--- config.mk ---
export PLATFORM = asap7
export DESIGN_NAME = wb_rr_arbiter
export DESIGN_NICKNAME = d
export VERILOG_FILES = /design/src/rtl/wb_pkg.sv /design/src/rtl/wb_watchdog.sv /design/src/rtl/wb_rr_arbiter.sv
export SDC_FILE = /design/constraint.sdc
export NUM_CORES = 1
export LEC_CHECK = 0
export BUFFER_PORTS_ARGS = -buffer_cell BUFx3_ASAP7_75t_R
export CAP_MARGIN = 20
export CORE_ASPECT_RATIO = 1.2
export CORE_MARGIN = 2
export CORE_UTILIZATION = 41
export CORNER = BC
export DETAILED_ROUTE_END_ITERATION = 10
export MAX_ROUTING_LAYER = M5
export PLACE_DENSITY = 0.95
export SLEW_MARGIN = 10
export SYNTH_ARGS = -nofsm -noshare
export SYNTH_HDL_FRONTEND = slang
export SYNTH_SLANG_ARGS = --single-unit
--- constraint.sdc ---
# times in ps, capacitances in fF
create_clock -name i_CLK -period 335 [get_ports i_CLK]
set_input_delay 33.5 -clock i_CLK [delete_from_list [all_inputs] [get_ports i_CLK]]
set_output_delay 33.5 -clock i_CLK [all_outputs]
set_load 0.5 [all_outputs]
--- src/rtl/wb_pkg.sv ---
// Shared definitions for the dual-hart Wishbone arbiter: FSM encoding and default bus widths.
package wb_pkg;

    localparam int unsigned WB_DATA_WIDTH = 32;
    localparam int unsigned WB_ADDR_WIDTH = 32;

    typedef enum logic [1:0] {
        StIdle = 2'd0,
        StBusy = 2'd1,
        StErr  = 2'd2
    } wb_state_e;

endpackage

--- src/rtl/wb_watchdog.sv ---
// Saturating count of unacknowledged strobe cycles; flags the cycle whose count reaches TIMEOUT.
module wb_watchdog #(
    parameter int unsigned TIMEOUT = 255
) (
    input  logic i_CLK,
    input  logic i_RSTn,
    input  logic i_en,
    input  logic i_clr,
    output logic o_expired
);

    localparam int unsigned CNT_W = $clog2(TIMEOUT + 1);
    localparam logic [CNT_W-1:0] LP_MAX  = CNT_W'(TIMEOUT);
    localparam logic [CNT_W-1:0] LP_LAST = CNT_W'(TIMEOUT - 1);

    logic [CNT_W-1:0] r_cnt;

    always_ff @(posedge i_CLK or negedge i_RSTn) begin
        if (!i_RSTn) begin
            r_cnt <= '0;
        end else if (i_clr) begin
            r_cnt <= '0;
        end else if (i_en && (r_cnt != LP_MAX)) begin
            r_cnt <= r_cnt + CNT_W'(1);
        end
    end

    // Expiry is flagged in the cycle whose increment reaches TIMEOUT, so ERR follows directly.
    assign o_expired = i_en && (r_cnt == LP_LAST);

endmodule

--- src/rtl/wb_rr_arbiter.sv ---
// Two-master round-robin Wishbone arbiter with per-CYC grant hold and a timeout watchdog.
module wb_rr_arbiter
    import wb_pkg::*;
#(
    parameter int unsigned DATA_WIDTH = WB_DATA_WIDTH,
    parameter int unsigned ADDR_WIDTH = WB_ADDR_WIDTH,
    parameter int unsigned TIMEOUT    = 255
) (
    input  logic                  i_CLK,
    input  logic                  i_RSTn,
    input  logic [ADDR_WIDTH-1:0] i_s_ADDR_0,
    input  logic [DATA_WIDTH-1:0] i_s_DATA_0,
    input  logic                  i_s_WE_0,
    input  logic [3:0]            i_s_SEL_0,
    input  logic                  i_s_STB_0,
    input  logic                  i_s_CYC_0,
    input  logic                  i_s_TAGN_0,
    output logic [DATA_WIDTH-1:0] o_s_DATA_0,
    output logic                  o_s_ACK_0,
    output logic                  o_s_ERR_0,
    output logic                  o_s_TAGN_0,
    input  logic [ADDR_WIDTH-1:0] i_s_ADDR_1,
    input  logic [DATA_WIDTH-1:0] i_s_DATA_1,
    input  logic                  i_s_WE_1,
    input  logic [3:0]            i_s_SEL_1,
    input  logic                  i_s_STB_1,
    input  logic                  i_s_CYC_1,
    input  logic                  i_s_TAGN_1,
    output logic [DATA_WIDTH-1:0] o_s_DATA_1,
    output logic                  o_s_ACK_1,
    output logic                  o_s_ERR_1,
    output logic                  o_s_TAGN_1,
    output logic [ADDR_WIDTH-1:0] o_m_ADDR,
    output logic [DATA_WIDTH-1:0] o_m_DATA,
    output logic                  o_m_WE,
    output logic [3:0]            o_m_SEL,
    output logic                  o_m_STB,
    output logic                  o_m_CYC,
    output logic                  o_m_TAGN,
    input  logic [DATA_WIDTH-1:0] i_m_DATA,
    input  logic                  i_m_ACK,
    input  logic                  i_m_TAGN,
    output logic [1:0]            o_GNT
);

    wb_state_e  r_state, w_state_d;
    logic [1:0] r_gnt, w_gnt_d;
    logic       r_ptr, w_ptr_d;

    logic w_sel;
    logic w_cyc_g;
    logic w_stb_g;
    logic w_busy;
    logic w_err;
    logic w_wd_en;
    logic w_wd_clr;
    logic w_expired;

    assign w_sel   = r_gnt[1];
    assign w_cyc_g = w_sel ? i_s_CYC_1 : i_s_CYC_0;
    assign w_stb_g = w_sel ? i_s_STB_1 : i_s_STB_0;
    assign w_busy  = (r_state == StBusy);
    assign w_err   = (r_state == StErr);

    assign w_wd_en  = w_busy && w_cyc_g && w_stb_g && !i_m_ACK;
    assign w_wd_clr = !w_wd_en;

    wb_watchdog #(
        .TIMEOUT(TIMEOUT)
    ) u_watchdog (
        .i_CLK    (i_CLK),
        .i_RSTn   (i_RSTn),
        .i_en     (w_wd_en),
        .i_clr    (w_wd_clr),
        .o_expired(w_expired)
    );

    always_ff @(posedge i_CLK or negedge i_RSTn) begin
        if (!i_RSTn) begin
            r_state <= StIdle;
            r_gnt   <= 2'b00;
            r_ptr   <= 1'b0;
        end else begin
            r_state <= w_state_d;
            r_gnt   <= w_gnt_d;
            r_ptr   <= w_ptr_d;
        end
    end

    always_comb begin
        w_state_d = r_state;
        w_gnt_d   = r_gnt;
        w_ptr_d   = r_ptr;
        case (r_state)
            StIdle: begin
                if (i_s_CYC_0 && (!i_s_CYC_1 || !r_ptr)) begin
                    w_gnt_d   = 2'b01;
                    w_state_d = StBusy;
                end else if (i_s_CYC_1) begin
                    w_gnt_d   = 2'b10;
                    w_state_d = StBusy;
                end
            end
            StBusy: begin
                // Releasing CYC takes precedence over a simultaneous expiry.
                if (!w_cyc_g) begin
                    w_gnt_d   = 2'b00;
                    w_ptr_d   = !w_sel;
                    w_state_d = StIdle;
                end else if (w_expired) begin
                    w_state_d = StErr;
                end
            end
            StErr: begin
                w_gnt_d   = 2'b00;
                w_ptr_d   = !w_sel;
                w_state_d = StIdle;
            end
            default: begin
                w_gnt_d   = 2'b00;
                w_state_d = StIdle;
            end
        endcase
    end

    always_comb begin
        o_m_ADDR   = '0;
        o_m_DATA   = '0;
        o_m_WE     = 1'b0;
        o_m_SEL    = 4'h0;
        o_m_STB    = 1'b0;
        o_m_CYC    = 1'b0;
        o_m_TAGN   = 1'b0;
        o_s_DATA_0 = '0;
        o_s_ACK_0  = 1'b0;
        o_s_ERR_0  = 1'b0;
        o_s_TAGN_0 = 1'b0;
        o_s_DATA_1 = '0;
        o_s_ACK_1  = 1'b0;
        o_s_ERR_1  = 1'b0;
        o_s_TAGN_1 = 1'b0;
        if (w_busy) begin
            o_m_ADDR = w_sel ? i_s_ADDR_1 : i_s_ADDR_0;
            o_m_DATA = w_sel ? i_s_DATA_1 : i_s_DATA_0;
            o_m_WE   = w_sel ? i_s_WE_1   : i_s_WE_0;
            o_m_SEL  = w_sel ? i_s_SEL_1  : i_s_SEL_0;
            o_m_TAGN = w_sel ? i_s_TAGN_1 : i_s_TAGN_0;
            o_m_CYC  = w_cyc_g;
            o_m_STB  = w_stb_g && w_cyc_g;
            if (r_gnt[0]) begin
                o_s_DATA_0 = i_m_DATA;
                o_s_ACK_0  = i_m_ACK;
                o_s_TAGN_0 = i_m_TAGN;
            end
            if (r_gnt[1]) begin
                o_s_DATA_1 = i_m_DATA;
                o_s_ACK_1  = i_m_ACK;
                o_s_TAGN_1 = i_m_TAGN;
            end
        end
        if (w_err) begin
            o_s_ERR_0 = r_gnt[0];
            o_s_ERR_1 = r_gnt[1];
        end
    end

    assign o_GNT = r_gnt;

endmodule

--- asap7_excerpts/config.mk ---
# From asap7/config.mk (excerpt)
# The design's config.mk overrides what is set with ?=.
export DONT_USE_CELLS          = *x1p*_ASAP7* *xp*_ASAP7*
export DONT_USE_CELLS          += SDF* ICG*
export MIN_ROUTING_LAYER       ?= M2
export MIN_CLK_ROUTING_LAYER   ?= M4
export MAX_ROUTING_LAYER       ?= M7
--- asap7_excerpts/tech.lef ---
# From asap7/lef/asap7_tech_1x_201209.lef (excerpt)
LAYER M1
  TYPE ROUTING ;
  DIRECTION VERTICAL ;
  PITCH 0.036 ;
  WIDTH 0.018 ;
END M1
LAYER M2
  TYPE ROUTING ;
  DIRECTION HORIZONTAL ;
  WIDTH 0.018 ;
  PITCH 0.045 0.036 ;
END M2
LAYER M3
  TYPE ROUTING ;
  DIRECTION VERTICAL ;
  PITCH 0.036 ;
  WIDTH 0.018 ;
END M3
LAYER M4
  TYPE ROUTING ;
  DIRECTION HORIZONTAL ;
  PITCH 0.048 ;
  WIDTH 0.024 ;
END M4
LAYER M5
  TYPE ROUTING ;
  DIRECTION VERTICAL ;
  PITCH 0.048 ;
  WIDTH 0.024 ;
END M5
LAYER M6
  TYPE ROUTING ;
  DIRECTION HORIZONTAL ;
  PITCH 0.064 ;
  WIDTH 0.032 ;
END M6
LAYER M7
  TYPE ROUTING ;
  DIRECTION VERTICAL ;
  PITCH 0.064 ;
  WIDTH 0.032 ;
  TYPE ROUTING ;
  DIRECTION VERTICAL ;
END M7
# From asap7/lef/asap7sc7p5t_28_R_1x_220121a.lef (excerpt)
SITE asap7sc7p5t
  CLASS CORE ;
  SIZE 0.054 BY 0.270 ;
END asap7sc7p5t
--- asap7_excerpts/setRC.tcl ---
# From asap7/setRC.tcl (excerpt)
# kohm/um and fF/um, for estimates until the routed wires are extracted.
set_layer_rc -layer M2 -resistance 4.62311E-02 -capacitance 1.84542E-01
set_layer_rc -layer M3 -resistance 3.63251E-02 -capacitance 1.53955E-01
set_layer_rc -layer M4 -resistance 2.03083E-02 -capacitance 1.89434E-01
set_layer_rc -layer M5 -resistance 1.93005E-02 -capacitance 1.71593E-01
set_layer_rc -layer M6 -resistance 1.18619E-02 -capacitance 1.76146E-01
set_layer_rc -layer M7 -resistance 1.25311E-02 -capacitance 1.47030E-01
set_wire_rc -signal -resistance 3.23151E-02 -capacitance 1.73323E-01
set_wire_rc -clock -resistance 5.13971E-02 -capacitance 1.44549E-01
--- asap7_excerpts/cells.lib ---
/* An excerpt, not the whole library; the values are those that the flow read. It holds, for a
   selection of cell families, the type with the most instances after synthesis (run 1). It also
   covers part of the worst setup path after layout (run 1). Some of that path's arcs have their
   delay table, with only the index points near the path's slews and loads. Units and nominal
   conditions, the same in each file, are given once. Everything else is left out. */
/* asap7/lib/NLDM/asap7sc7p5t_AO_RVT_FF_nldm_211120.lib.gz */
library (asap7sc7p5t_AO_RVT_FF_nldm_211120) {
  delay_model : table_lookup;
  capacitive_load_unit (1,ff);
  leakage_power_unit : "1pW";
  time_unit : "1ps";
  voltage_unit : "1V";
  input_threshold_pct_fall : 50;
  input_threshold_pct_rise : 50;
  nom_temperature : 0;
  nom_voltage : 0.77;
  output_threshold_pct_fall : 50;
  output_threshold_pct_rise : 50;
  slew_lower_threshold_pct_fall : 10;
  slew_lower_threshold_pct_rise : 10;
  slew_upper_threshold_pct_fall : 90;
  slew_upper_threshold_pct_rise : 90;
  operating_conditions (PVT_0P77V_0C) {
    process : 1;
    temperature : 0;
    voltage : 0.77;
  }
  cell (AO21x1_ASAP7_75t_R) {
    area : 0.08748;
    leakage_power () {
      value : 82.0151;
    }
    pin (Y) {
      direction : output;
      function : "(A1 * A2) + (B)";
    }
    pin (A1) {
      direction : input;
      capacitance : 0.620008;
      rise_capacitance : 0.620008;
      fall_capacitance : 0.611597;
    }
    pin (A2) {
      direction : input;
      capacitance : 0.634173;
      rise_capacitance : 0.634173;
      fall_capacitance : 0.634001;
    }
    pin (B) {
      direction : input;
      capacitance : 0.634463;
      rise_capacitance : 0.626818;
      fall_capacitance : 0.634463;
    }
  }
}
/* asap7/lib/NLDM/asap7sc7p5t_INVBUF_RVT_FF_nldm_220122.lib.gz */
library (asap7sc7p5t_INVBUF_RVT_FF_nldm_211120) {
  lu_table_template (delay_template_7x7_x1) {
    variable_1 : input_net_transition;
    variable_2 : total_output_net_capacitance;
  }
  cell (BUFx2_ASAP7_75t_R) {
    area : 0.0729;
    leakage_power () {
      value : 86.9786;
    }
    pin (Y) {
      direction : output;
      function : "A";
    }
    pin (A) {
      direction : input;
      capacitance : 0.577042;
      rise_capacitance : 0.577042;
      fall_capacitance : 0.576706;
    }
  }
  cell (BUFx3_ASAP7_75t_R) {
    area : 0.08748;
    pin (Y) {
      direction : output;
      function : "A";
      timing () {
        related_pin : "A";
        timing_sense : positive_unate;
        timing_type : combinational;
        cell_fall (delay_template_7x7_x1) {
          index_1 ("5, 10");
          index_2 ("1.44, 2.88, 5.76");
          values ( \
            "12.1753, 13.7857, 16.5021", \
            "13.7892, 15.4008, 18.1104" \
          );
        }
      }
    }
    pin (A) {
      direction : input;
      capacitance : 0.693513;
      rise_capacitance : 0.693366;
      fall_capacitance : 0.693513;
    }
  }
  cell (BUFx6f_ASAP7_75t_R) {
    area : 0.1458;
    pin (Y) {
      direction : output;
      function : "A";
      timing () {
        related_pin : "A";
        timing_sense : positive_unate;
        timing_type : combinational;
        cell_fall (delay_template_7x7_x1) {
          index_1 ("20, 40, 80, 160");
          index_2 ("23.04, 46.08, 92.16");
          values ( \
            "25.6444, 34.9128, 53.1437", \
            "30.38, 39.6808, 57.9089", \
            "37.1106, 46.4456, 64.7215", \
            "46.4533, 55.8543, 74.0139" \
          );
        }
      }
    }
    pin (A) {
      direction : input;
      capacitance : 1.33316;
      rise_capacitance : 1.33316;
      fall_capacitance : 1.32962;
    }
  }
  cell (INVx1_ASAP7_75t_R) {
    area : 0.04374;
    leakage_power () {
      value : 32.6162;
    }
    pin (Y) {
      direction : output;
      function : "!A";
      timing () {
        related_pin : "A";
        timing_sense : negative_unate;
        timing_type : combinational;
        cell_fall (delay_template_7x7_x1) {
          index_1 ("40, 80, 160");
          index_2 ("1.44, 2.88");
          values ( \
            "13.0167, 18.6943", \
            "16.525, 24.021", \
            "20.6049, 30.6629" \
          );
        }
      }
    }
    pin (A) {
      direction : input;
      capacitance : 0.683716;
      rise_capacitance : 0.683678;
      fall_capacitance : 0.683716;
    }
  }
}
/* asap7/lib/NLDM/asap7sc7p5t_SIMPLE_RVT_FF_nldm_211120.lib.gz */
library (asap7sc7p5t_SIMPLE_RVT_FF_nldm_250407) {
  lu_table_template (delay_template_7x7) {
    variable_1 : input_net_transition;
    variable_2 : total_output_net_capacitance;
  }
  cell (AND2x2_ASAP7_75t_R) {
    area : 0.08748;
    cell_leakage_power : 91.3895;
    leakage_power () {
      value : 91.3895;
    }
    pin (Y) {
      direction : output;
      function : "(A * B)";
      timing () {
        related_pin : "A";
        timing_sense : positive_unate;
        timing_type : combinational;
        cell_fall (delay_template_7x7) {
          index_1 ("40, 80");
          index_2 ("1.44, 2.88");
          values ( \
            "25.0816, 27.4386", \
            "32.54, 35.0937" \
          );
        }
      }
      timing () {
        related_pin : "B";
        timing_sense : positive_unate;
        timing_type : combinational;
        cell_fall (delay_template_7x7) {
          index_1 ("20, 40");
          index_2 ("23.04, 46.08");
          values ( \
            "45.2973, 72.1149", \
            "50.426, 77.243" \
          );
        }
      }
    }
    pin (A) {
      direction : input;
      capacitance : 0.565527;
      rise_capacitance : 0.565527;
      fall_capacitance : 0.554236;
    }
    pin (B) {
      direction : input;
      capacitance : 0.577011;
      rise_capacitance : 0.576139;
      fall_capacitance : 0.577011;
    }
  }
}
/* asap7/lib/NLDM/asap7sc7p5t_SEQ_RVT_FF_nldm_220123.lib */
library (asap7sc7p5t_SEQ_RVT_FF_nldm_220123) {
  lu_table_template (delay_template_7x7) {
    variable_1 : input_net_transition;
    variable_2 : total_output_net_capacitance;
  }
  cell (DFFASRHQNx1_ASAP7_75t_R) {
    area : 0.37908;
    leakage_power () {
      value : 190.671;
    }
    pin (QN) {
      direction : output;
      function : "IQN";
      timing () {
        related_pin : "CLK";
        timing_sense : non_unate;
        timing_type : rising_edge;
        cell_rise (delay_template_7x7) {
          index_1 ("10, 20");
          index_2 ("2.88, 5.76, 11.52, 23.04");
          values ( \
            "47.8334, 57.5094, 74.0094, 104.727", \
            "50.5411, 60.2201, 76.7139, 107.432" \
          );
        }
      }
    }
    pin (CLK) {
      direction : input;
      capacitance : 0.503152;
      rise_capacitance : 0.503152;
      fall_capacitance : 0.502958;
    }
    pin (D) {
      direction : input;
      capacitance : 0.623429;
      rise_capacitance : 0.623429;
      fall_capacitance : 0.620511;
    }
    pin (RESETN) {
      direction : input;
      capacitance : 0.802909;
      rise_capacitance : 0.802909;
      fall_capacitance : 0.800303;
    }
    pin (SETN) {
      direction : input;
      capacitance : 1.16446;
      rise_capacitance : 1.16211;
      fall_capacitance : 1.16446;
    }
    ff (IQN,IQNN) {
      clear : "!SETN";
      clocked_on : "CLK";
      next_state : "!D";
      preset : "!RESETN";
    }
  }
}
# The excerpt's cells in the synthesized netlist (run 1)
[synth_cells_by_type] lib_cell="AND2x2" n=147 total_area_um2=12.860
[synth_cells_by_type] lib_cell="AO21x1" n=76 total_area_um2=6.648
[synth_cells_by_type] lib_cell="BUFx2" n=38 total_area_um2=2.770
[synth_cells_by_type] lib_cell="DFFASRHQNx1" n=13 total_area_um2=4.928
[synth_cells_by_type] lib_cell="INVx1" n=11 total_area_um2=0.481
[synth_cells_by_type] lib_cell="BUFx3" n=4 total_area_um2=0.350
[synth_cells_by_type] lib_cell="BUFx6f" n=1 total_area_um2=0.146
[synth_cells_by_type] lib_cell="types not in the excerpt (17)" n=113 total_area_um2=10.570
[synth_cells_by_type] lib_cell="all cells" n=403 total_area_um2=38.754

# Worst setup path after layout (run 1), arc by arc
# With extracted wires. A load is pins plus wire; the timer also models wire resistance, so a delay can differ from the table's value at that load.
[layout_launch] path_kind="register to output" launch_clk_at_ps=30.5
[layout_path_arcs] lib_cell="DFFASRHQNx1" pins="CLK -> QN" edge_in_out="rise -> rise" wire_delay_in_ps=0.0 in_slew_ps=16.8 output_load_fF=9.75 arc_delay_ps=70.2 out_arrival_ps=100.7
[layout_path_arcs] lib_cell="INVx1" pins="A -> Y" edge_in_out="rise -> fall" wire_delay_in_ps=1.1 in_slew_ps=69.3 output_load_fF=2.31 arc_delay_ps=19.8 out_arrival_ps=121.5
[layout_path_arcs] lib_cell="AND2x2" pins="B -> Y" edge_in_out="fall -> fall" wire_delay_in_ps=0.1 in_slew_ps=26.2 output_load_fF=25.52 arc_delay_ps=46.8 out_arrival_ps=168.5
[layout_path_arcs] lib_cell="BUFx6f" pins="A -> Y" edge_in_out="fall -> fall" wire_delay_in_ps=3.8 in_slew_ps=73.7 output_load_fF=30.04 arc_delay_ps=32.7 out_arrival_ps=204.9
[layout_path_arcs] lib_cell="AND2x2" pins="A -> Y" edge_in_out="fall -> fall" wire_delay_in_ps=14.3 in_slew_ps=54.9 output_load_fF=0.95 arc_delay_ps=27.0 out_arrival_ps=246.3
[layout_path_arcs] lib_cell="BUFx3" pins="A -> Y" edge_in_out="fall -> fall" wire_delay_in_ps=0.1 in_slew_ps=7.7 output_load_fF=1.16 arc_delay_ps=12.7 out_arrival_ps=259.1
[layout_path_end] arrival_time_ps=259.2 t_required_ps=301.5 setup_slack_ps=42.3

==> metrics.txt, run 1 <==
TritonCTS buffer count 3; clk slew on worst S/H paths 17 ps; Pwr per Cell Area 19000 mW/mm²; status finished, final reports clean; first-pass GRT wire length 2.80 mm; fill cell count 517; cell area after layout 67.5 µm²; M2 Routed Length 565 µm; headroom to the max-slew limit 0.414; fin util 0.747; leak pwr 49.8 nW; Synth Register Bits 13; CTS Sinks 13; post-synth top area cell AND2x2; final setup TNS 0 ps; Vias/cell ~6.4; critical path class flip-flop to output port; Area Growth Syn to Fin 74.1%; CP required 302 ps; antenna cells 0; Core Footprint approximately 90 µm²; Total GRT Usage 0.156; I/O pins 324; largest net degree at the start of global routing 112; post-route ant nets 0; f_max 3.42 GHz; routed wl M4 396 µm; final cell count without fillers 781; hpwl dp 1.77 mm; Slew @ Worst Pin 188 ps; M3 routed WL 812 µm; final hold slack ~11 ps; Starting Density 0.429; postcts setup bufs 0; synth warn 1; family with the most delay on the worst path simple AND/OR/NAND/NOR gates; top layer in use M5; Synth top area share 0.332; drt first pass iters 4; final cycle utilization of the critical path 0.874; die width 12.9 µm; die area 189 µm²; Peak VDD IR 7840 µV; Skew-Pair Late Insertion Delay 31 ps; total power 1.28 mW; Period minus WS final 293 ps; area post-placement 67.1 µm²; synth unique cells 24; Hold WC Path Type input port to async pin; multi-input logic area 30.0 µm²; Synth Area per Inst 0.0962 µm²; Final nets 886; Die Ht 14.7 µm; clk_skew 1.97 ps; vias in the first global route 4520; fin. max-slew vios 0; routed wire length 2.01 mm; master of the slowest instance on the critical path DFFASRHQNx1; sequential share of the synthesized area 0.127; CTS Root Cell BUFx2; Bufs on Longest Clock Path 2; final setup vio count 0; I/O Buffers 323; vias 5003; ratio of cells with drive above 1 in the final layout 0.698; top post-synthesis cells by area AND2x2 (33%), AO21x1 (17%), AND3x1 (17%); pre-CTS setup slack 84.2 ps; CTS tree done; Placed Cells 776; grt total ovfl 0; Cell Chain, Critical Path INVx1 -> AND2x2 -> BUFx6f -> AND2x2 -> BUFx3; cell mode on critical path AND2x2; CP bufs+invs 3; Iteration-0 DRC Markers 225; mapped cell area slightly below 40 µm²; DRC errors left 0; Max-Cap Viols 0; Fin. Hold Viols 0; crit-path max FO 45; Worst path max stage delay ~70 ps; FF/Latch Area 4.93 µm²; num rows 38; Critical Path AT 259 ps; DR WL/cell roughly 2.6 µm; RSZ-0062 raised after global routing false; Setup crit start kind flip-flop; crit end category output port; Final GP Congestion 0.664; H-tree levels 1; PnR worst setup slack around 42 ps; Post-Synthesis Cells 403
==> cell type report <==
| type | count | area share |
|---|---|---|
| clock buffer | 4 | 0.00432 |
| tie | 13 | 0.00843 |
| timing repair buffer | 329 | 0.429 |
| inverter | 11 | 0.00735 |
| tap | 76 | 0.0328 |
| sequential | 13 | 0.0730 |
| multi-input combinational | 335 | 0.445 |
==> worst paths after layout <==
| path | from | slack [ps] | endpoint | cells after the start |
|---|---|---|---|---|
| setup / recovery | r_state[0] | 42 | o_m_DATA[31] | 5 |
| min in group i_CLK | i_s_CYC_0 | 18 | o_GNT[0] | 2 |
| setup reg to reg | o_GNT[1] | 111 | r_state[0] | 5 |
| hold / removal | i_RSTn | 11 | u_watchdog.r_cnt[7] | 2 |
| hold reg to reg | u_watchdog.r_cnt[3] | 54 | u_watchdog.r_cnt[3] | 2 |
| max in group asynchronous | i_RSTn | 312 | u_watchdog.r_cnt[3] | 2 |
==> cells by family (layout without fill, tap and decap cells) <==
kind of cell | count (synthesis) | in the layout | share of synthesized area
buffers and inverters | 54 | 344 | 0.0967
XOR/XNOR | 1 | 1 | 0.00414
other | 1 | 13 | 0.00113
AO/OA/AOI/OAI | 91 | 91 | 0.216
flip-flops | 13 | 13 | 0.127
AND/OR/NAND/NOR | 243 | 243 | 0.555
==> repair_timing <==
| action | in CTS | in global routing |
|---|---|---|
| hold buffers | 1 | 0 |
| gates resized for setup | 0 | 0 |
| endpoints found under the setup margin | 0 | 0 |
| endpoints found under the hold margin | 13 | 0 |
==> power breakdown <==
group,internal (mW),switching [mW]
logic,0.706,0.471
registers,0.0540,0.0162
clock network,0.0159,0.0190
total,0.775,0.506
==> per-layer routing <==
| metal | vias to the layer above | global-route usage |
|---|---|---|
| M7 | - | - |
| M6 | 0 | - |
| M5 | 0 | 0.0693 |
| M4 | 172 | 0.0877 |
| M3 | 511 | 0.218 |
| M2 | 2384 | 0.219 |
| M1 | 1936 | - |
==> cell usage in the layout, fill, tap and decap left out, types with 2 or more instances in the layout <==
| master | n |
|---|---|
| AND2x2 | 147 |
| AND3x1 | 75 |
| AO21x1 | 76 |
| AO32x1 | 3 |
| AOI21x1 | 2 |
| BUFx2 | 5 |
| BUFx3 | 325 |
| BUFx6f | 3 |
| DFFASRHQNx1 | 13 |
| INVx1 | 10 |
| NAND2x1 | 6 |
| NOR2x1 | 4 |
| OA211x2 | 4 |
| OA21x2 | 3 |
| OAI21x1 | 2 |
| OR2x2 | 2 |
| OR3x1 | 2 |
| OR4x1 | 3 |
| OR5x1 | 2 |
| TIEHIx1 | 13 |
==> state kept, by name, summed over array words and instances, names as in the netlist <==
register and cells:
u_watchdog.r_cnt 8, o_GNT 2, r_state 2, r_ptr 1
==> cell usage after synthesis <==
cell / instances
NOR3x1: 1
INVx1: 11
OR3x1: 2
NOR2x2: 1
OR2x2: 2
NOR2x1: 4
BUFx2: 38
OR5x1: 2
AND3x1: 75
OA211x2: 4
OR4x1: 3
DFFASRHQNx1: 13
AOI21x1: 2
BUFx3: 4
AO21x1: 76
NAND2x1: 6
OA21x2: 3
OAI21x1: 2
AO32x1: 3
BUFx6f: 1
TIEHIx1: 1
XOR2x2: 1
OAI22x1: 1
AND2x2: 147
==> worst register-to-register path, stage by stage, from the launching register on <==
cell and delay (ps):
DFFASRHQNx1 47, BUFx3 48, OA21x2 44, OR4x1 28, OR5x1 32, AO32x1 24
No activity file was read; power rests on OpenSTA's default activity.
==> run 2, diff against run 1 <==
- CORE_ASPECT_RATIO: 1.2 -> unset
==> run 2 against run 1 <==
Compared with the run above:
- wire length grew 1.8%
- critical path type unchanged
- sequential power barely moved
- clock-buffer cell count stayed put
==> metrics.txt, run 2 (synthesis results as in run 1) <==
DR WL/cell 2.64 µm (+2.4%); grt total ovfl 0 (unchanged); most common cell after layout, fill and taps aside BUFx3; routed wl M4 292 µm (-26%); Placed Cells 771 (-0.64%); clk_skew 2.29 ps (+0.320 ps); M2 Routed Length 599 µm (+6.0%); RR Endpoint r_state[0]; CTS tree done; CTS Root Cell BUFx2; vias 5076 (+1.5%); crit-path max FO 55 (+22%); DRC errors left 0 (unchanged); num rows 35 (-7.9%); Setup crit start kind flip-flop; Net Sw Power 0.512 mW (+1.1%); combinational share of power 0.918 (about the same); vias in the first global route 4623 (+2.3%); Worst path max stage delay 70 ps (about the same); I/O Buffers 323 (unchanged); Bufs on Longest Clock Path 2 (unchanged); routed wire length 2.05 mm (+1.8%); hpwl dp 1.80 mm (+1.4%); clock share of power 0.028 (about the same); Peak VDD IR 8190 µV (+4.4%); Critical Path AT 266 ps (+7 ps); commonest non-fill, non-tap cells in the layout BUFx3 (326), AND2x2 (147), AO21x1 (76); leak pwr 49.8 nW (+0.14%); switching part of the total power 0.398 (+0.00254); first-pass GRT wire length 2.90 mm (+3.7%); CP required 302 ps (about the same); master of the slowest instance on the critical path DFFASRHQNx1; CTS Sinks 13 (unchanged); final setup TNS 0 ps (unchanged); Seq pwr share 0.054 (about the same); ratio of cells with drive above 1 in the final layout 0.698 (about the same); status finished, final reports clean; critical path class flip-flop to output port; clk slew on worst S/H paths 18 ps (about the same); Slew @ Worst Pin 144 ps (-43.6 ps); Core Footprint 91.3 µm² (+1.1%); fin util 0.738 (-0.00943); Skew-Pair Late Insertion Delay 31 ps (about the same); f_max 3.34 GHz (-2.2%); fin. max-slew vios 0 (unchanged); Hold WC Path Type input port to async pin; final cycle utilization of the critical path 0.893 (+0.0195); setup slack, reg-to-reg 114 ps (+3 ps); Starting Density 0.424 (-0.00486); post-route ant nets 0 (unchanged); largest net degree at the start of global routing 74 (-34%); Fin. Hold Viols 0 (unchanged); Period minus WS final 299 ps (+6.54 ps); Final GP Congestion 0.657 (-1.1%); Worst R2R Start o_GNT[1]; H-tree levels 1 (unchanged); Iteration-0 DRC Markers 256 (+14%); Largest Register u_watchdog.r_cnt; max reg flops 8 (unchanged); Final nets 887 (+0.11%); headroom to the max-slew limit 0.550 (+0.136); postcts setup bufs 0 (unchanged); I/O pins 324 (unchanged); Max-Cap Viols 0 (unchanged); drt first pass iters 4 (unchanged); cell area after layout 67.4 µm² (-0.13%); area post-placement 67.0 µm² (-0.13%); M3 routed WL 882 µm (+8.6%); R2R cell count 5 (unchanged); TritonCTS buffer count 3 (unchanged); Die Ht 13.7 µm (-6.3%); crit end category output port; RSZ-0062 raised after global routing false; Area Growth Syn to Fin 73.9%; antenna cells 0 (unchanged); internal power 0.776 mW (about the same); final setup vio count 0 (unchanged); Vias/cell 6.54 (+2.1%); Pwr per Cell Area 19100 mW/mm² (+0.59%); Total GRT Usage 0.159 (+0.00342); die area 188 µm² (-0.17%); Cell Chain, Critical Path INVx1 -> AND2x2 -> BUFx6f -> AND3x1 -> BUFx3; final cell count without fillers 776 (-0.64%); die width 13.7 µm (+6.6%)
## run 2: cell types whose count changed in the layout (fill, tap and decap cells not counted)
cell | before | now
BUFx3 | 325 | 326
## run 2: power groups by stage
stage	Sequential, mW	Clock, mW	Combinational [mW]
final	0.0702	0.0356	1.18
after global routing	0.0714	0.0368	1.23
after CTS	0.0703	0.0351	1.18
after detailed placement	0.0715	0	1.18
after global placement	0.0707	0	1.17
after floorplan	0.0624	0	0.768
## run 2: per-stage QoR
stage	setup slack [ps]	power, mW	hold WS (ps)
floorplan	151	0.830	16.6
global placement	82.4	1.24	37.9
detailed placement	77.2	1.25	38.0
CTS	41.3	1.29	10.2
global route	29.3	1.34	10.1
finish	35.7	1.29	9.28
## run 2: critical path, delay by kind of cell, from the launching register on
family | cells | cell delay [ps]
AND/OR/NAND/NOR | 2 | 80
buffers and inverters | 3 | 73
flip-flops | 1 | 70
## run 2: routing by layer
metal | vias to the layer above | global-route usage | share of wire
M1 | 1938 | - | -
M2 | 2419 | 0.226 | 0.29
M3 | 513 | 0.227 | 0.43
M4 | 206 | 0.0645 | 0.14
M5 | 0 | 0.0887 | 0.13
M6 | 0 | - | 0
M7 | - | - | 0
## run 2: repair_timing
action                                 in CTS  in global routing
hold buffers                                1                  0
setup endpoints to repair                   0                  0
endpoints found under the hold margin      13                  0
gates resized for setup                     0                  0
## run 2: worst max path at each step
| stage | endpoint | depth (start not counted) | start | slack (ps) |
|---|---|---|---|---|
| after global placement | o_s_DATA_0[12] | 5 | r_state[0] | 82 |
| final | o_s_DATA_1[12] | 5 | r_state[0] | 36 |
| after CTS | o_s_DATA_1[12] | 5 | r_state[0] | 41 |
| after detailed placement | o_s_DATA_1[12] | 5 | r_state[0] | 77 |
| after floorplan | o_s_ACK_1 | 6 | o_GNT[1] | 151 |
| after global routing | o_s_DATA_1[12] | 5 | r_state[0] | 29 |
## run 2: area by class of cell
type	instances	area, µm²
Clock buffer	4	0.292
Fill cell	466	24.0
Inverter	11	0.496
Multi-Input combinational cell	335	30.0
Sequential cell	13	4.93
Tap cell	70	2.04
Tie cell	13	0.569
Timing Repair Buffer	330	29.0
==> run 3, diff against run 2 <==
- ABC_AREA: unset -> 1
- CORE_UTILIZATION: 41 -> 40
==> run 3 against run 2 <==
Compared with the run above:
- non-clock buffer count decreased by 1
- maximum frequency increased by 12%
- first-iteration DRC count decreased by 27%
- clock-buffer cell count unchanged
- sequential power decreased by 9.1%
- register-to-register slack got worse by 3 ps
- design area decreased by 5.1%
- largest power group unchanged
- highest routed layer unchanged
==> metrics.txt, run 3 <==
status finished, final reports clean; CTS Root Cell BUFx2; final setup vio count 0 (unchanged); vias in the first global route 4139 (-10%); synth warn 1 (unchanged); grt total ovfl 0 (unchanged); die area 180 µm² (-4.2%); Iteration-0 DRC Markers 186 (-27%); M2 Routed Length 561 µm (-6.3%); routed wl M4 396 µm (+36%); I/O pins 324 (unchanged); Slew @ Worst Pin 182 ps (+37.6 ps); Seq pwr share 0.049 (-0.005); Peak VDD IR 7200 µV (-12%); Period minus WS final 267 ps (-31.8 ps); synth unique cells 23 (-4.2%); clock share of power 0.026 (-0.002); Post-Synthesis Cells 331 (-18%); mapped cell area 35.6 µm² (-8.1%); largest net degree at the start of global routing 91 (+23%); top cells by count, synth OA21x2 (146), AND3x1 (70), BUFx2 (23); ratio of cells with drive above 1 in the final layout 0.782 (+0.0842); headroom to the max-slew limit 0.432 (-0.118); crit end category output port; first-pass GRT wire length 2.84 mm (-2.1%); hold buffers post-CTS 1 (unchanged); clk slew on worst S/H paths 17 ps (about the same); post-synth top area cell OA21x2; Net Sw Power 0.502 mW (-2.0%); I/O Buffers 323 (unchanged); CP required 302 ps (about the same); top post-synthesis cells by area OA21x2 (42%), AND3x1 (17%), DFFASRHQNx1 (14%); final setup TNS 0 ps (unchanged); Largest Register u_watchdog.r_cnt; crit-path max FO 90 (+64%); Critical Path AT 234 ps (-32 ps); RSZ-0062 raised after global routing false; Final GP Congestion 0.650 (-1.0%); leak pwr 42.5 nW (-15%); Final nets 820 (-7.6%); fill cell count 441 (-5.4%); most common cell after layout, fill and taps aside BUFx3; pre-CTS setup slack 107 ps (+29.4 ps); CTS Sinks 13 (unchanged); Starting Density 0.415 (-0.00911); Hold WC Path Type input port to async pin; Bufs on Longest Clock Path 2 (unchanged); die width 13.4 µm (-2.1%); Fin. Hold Viols 0 (unchanged); Area Growth Syn to Fin 79.7%; combinational share of power 0.925 (+0.007); main flop type after synthesis DFFASRHQNx1; CTS resizes 0 (unchanged); Die Ht 13.4 µm (-2.1%); Synth top area share 0.419 (+0.0867); sequential share of the synthesized area 0.138 (+0.0112); clk_skew 1.79 ps (-0.494 ps); TritonCTS buffer count 3 (unchanged); final hold slack 9.66 ps (+0.381 ps); Async SR Flop Fraction 1.00 (unchanged); final cycle utilization of the critical path 0.798 (-0.0949); CTS tree done; Setup crit start kind flip-flop; R2R cell count 6 (+1); f_max 3.74 GHz (+12%); critical path class flip-flop to output port; num rows 34 (-2.9%); antenna cells 0 (unchanged); postcts setup bufs 0 (unchanged); Max-Cap Viols 0 (unchanged); M3 routed WL 904 µm (+2.5%); Core Footprint 85.8 µm² (-6.1%); routed wire length 2.12 mm (+3.3%); Synth Register Bits 13 (unchanged); Total GRT Usage 0.169 (+0.00917); max reg flops 8 (unchanged); top-count cell post-synth OA21x2; Pwr per Cell Area 20400 mW/mm² (+6.6%); fin. max-slew vios 0 (unchanged); Vias/cell 6.89 (+5.4%); H-tree levels 1 (unchanged); Synth Area per Inst 0.108 µm² (+12%); DR WL/cell 2.99 µm (+13%); drt first pass iters 5 (+1); PnR worst setup slack 67.5 ps (+31.8 ps); internal power 0.802 mW (+3.4%); vias 4874 (-4.0%); Skew-Pair Late Insertion Delay 31 ps (about the same); post-route ant nets 0 (unchanged); hpwl dp 1.84 mm (+2.7%); commonest non-fill, non-tap cells in the layout BUFx3 (327), OA21x2 (146), AND3x1 (70); DRC errors left 0 (unchanged); switching part of the total power 0.385 (-0.0129)
-- run 3: cell types whose count changed in the layout (fill, tap and decap cells not counted), sizes merged, moves of 3 or more --
cell,before,now
XOR2,1,5
AO32,3,0
NAND2,6,13
OA21,3,146
AND2,147,4
OR4,3,0
OA211,4,0
NOR2,5,11
INV,11,17
AND3,75,70
AO21,76,2
OAI21,2,5
-- run 3: worst paths after layout --
path / end / startpoint / slack, ps
setup / recovery: o_m_ADDR[14] / r_state[0] / 68
hold / removal: u_watchdog.r_cnt[6] / i_RSTn / 10
setup reg to reg: r_state[0] / o_GNT[1] / 111
hold reg to reg: r_ptr / r_ptr / 42
max in group asynchronous: o_GNT[0] / i_RSTn / 313
min in group i_CLK: o_GNT[0] / i_s_CYC_0 / 27
-- run 3: cells by family (layout without fill, tap and decap cells) --
group                     Yosys count  count (layout)  share of synthesized area
AOI/OAI and AO/OA                 158             158                      0.458
other                               1              13                    0.00123
xor gates and xnor gates            5               5                     0.0225
DFF                                13              13                      0.138
and+or+nand+nor                   100             100                      0.265
buffers and inverters              54             350                      0.115
-- run 3: layer usage --
layer  track usage  share of wire  vias up
M1               -              -     1771
M2           0.231           0.27     2338
M3           0.248           0.43      555
M4          0.0878           0.19      210
M5          0.0717           0.12        0
M6               -              0        0
M7               -              0        -
-- run 3: final cells by class --
cell class / instances / area, µm² / area share
Timing Repair Buffer: 329 / 28.8 / 0.451
Multi-Input combinational cell: 263 / 26.6 / 0.415
Sequential cell: 13 / 4.93 / 0.0770
Tap cell: 68 / 1.98 / 0.0310
Inverter: 17 / 0.831 / 0.0130
Tie cell: 13 / 0.569 / 0.00889
Clock buffer: 4 / 0.292 / 0.00456
-- run 3: through the flow --
step | power, mW | instance area, µm² | instances | utilization
finish | 1.30 | 64.0 | 707 | 0.746
global route | 1.35 | 64.0 | 707 | 0.746
CTS | 1.30 | 64.0 | 707 | 0.746
detailed placement | 1.27 | 63.6 | 702 | 0.742
global placement | 1.25 | 63.6 | 702 | 0.742
floorplan | 0.849 | 36.1 | 343 | -
-- run 3: critical path: stages (launching register included) --
cell and delay (ps):
DFFASRHQNx1 53, INVx2 15, NAND2x2 12, INVx2 9, BUFx6f 26, OA21x2 27, OA21x2 16, BUFx3 13
-- run 3: power by group through the flow --
| stage | clock network (mW) | logic [mW] | registers, mW |
|---|---|---|---|
| after CTS | 0.0344 | 1.20 | 0.0637 |
| after floorplan | 0 | 0.784 | 0.0645 |
| after detailed placement | 0 | 1.20 | 0.0649 |
| after global placement | 0 | 1.19 | 0.0645 |
| after global routing | 0.0369 | 1.25 | 0.0641 |
| final | 0.0344 | 1.21 | 0.0638 |
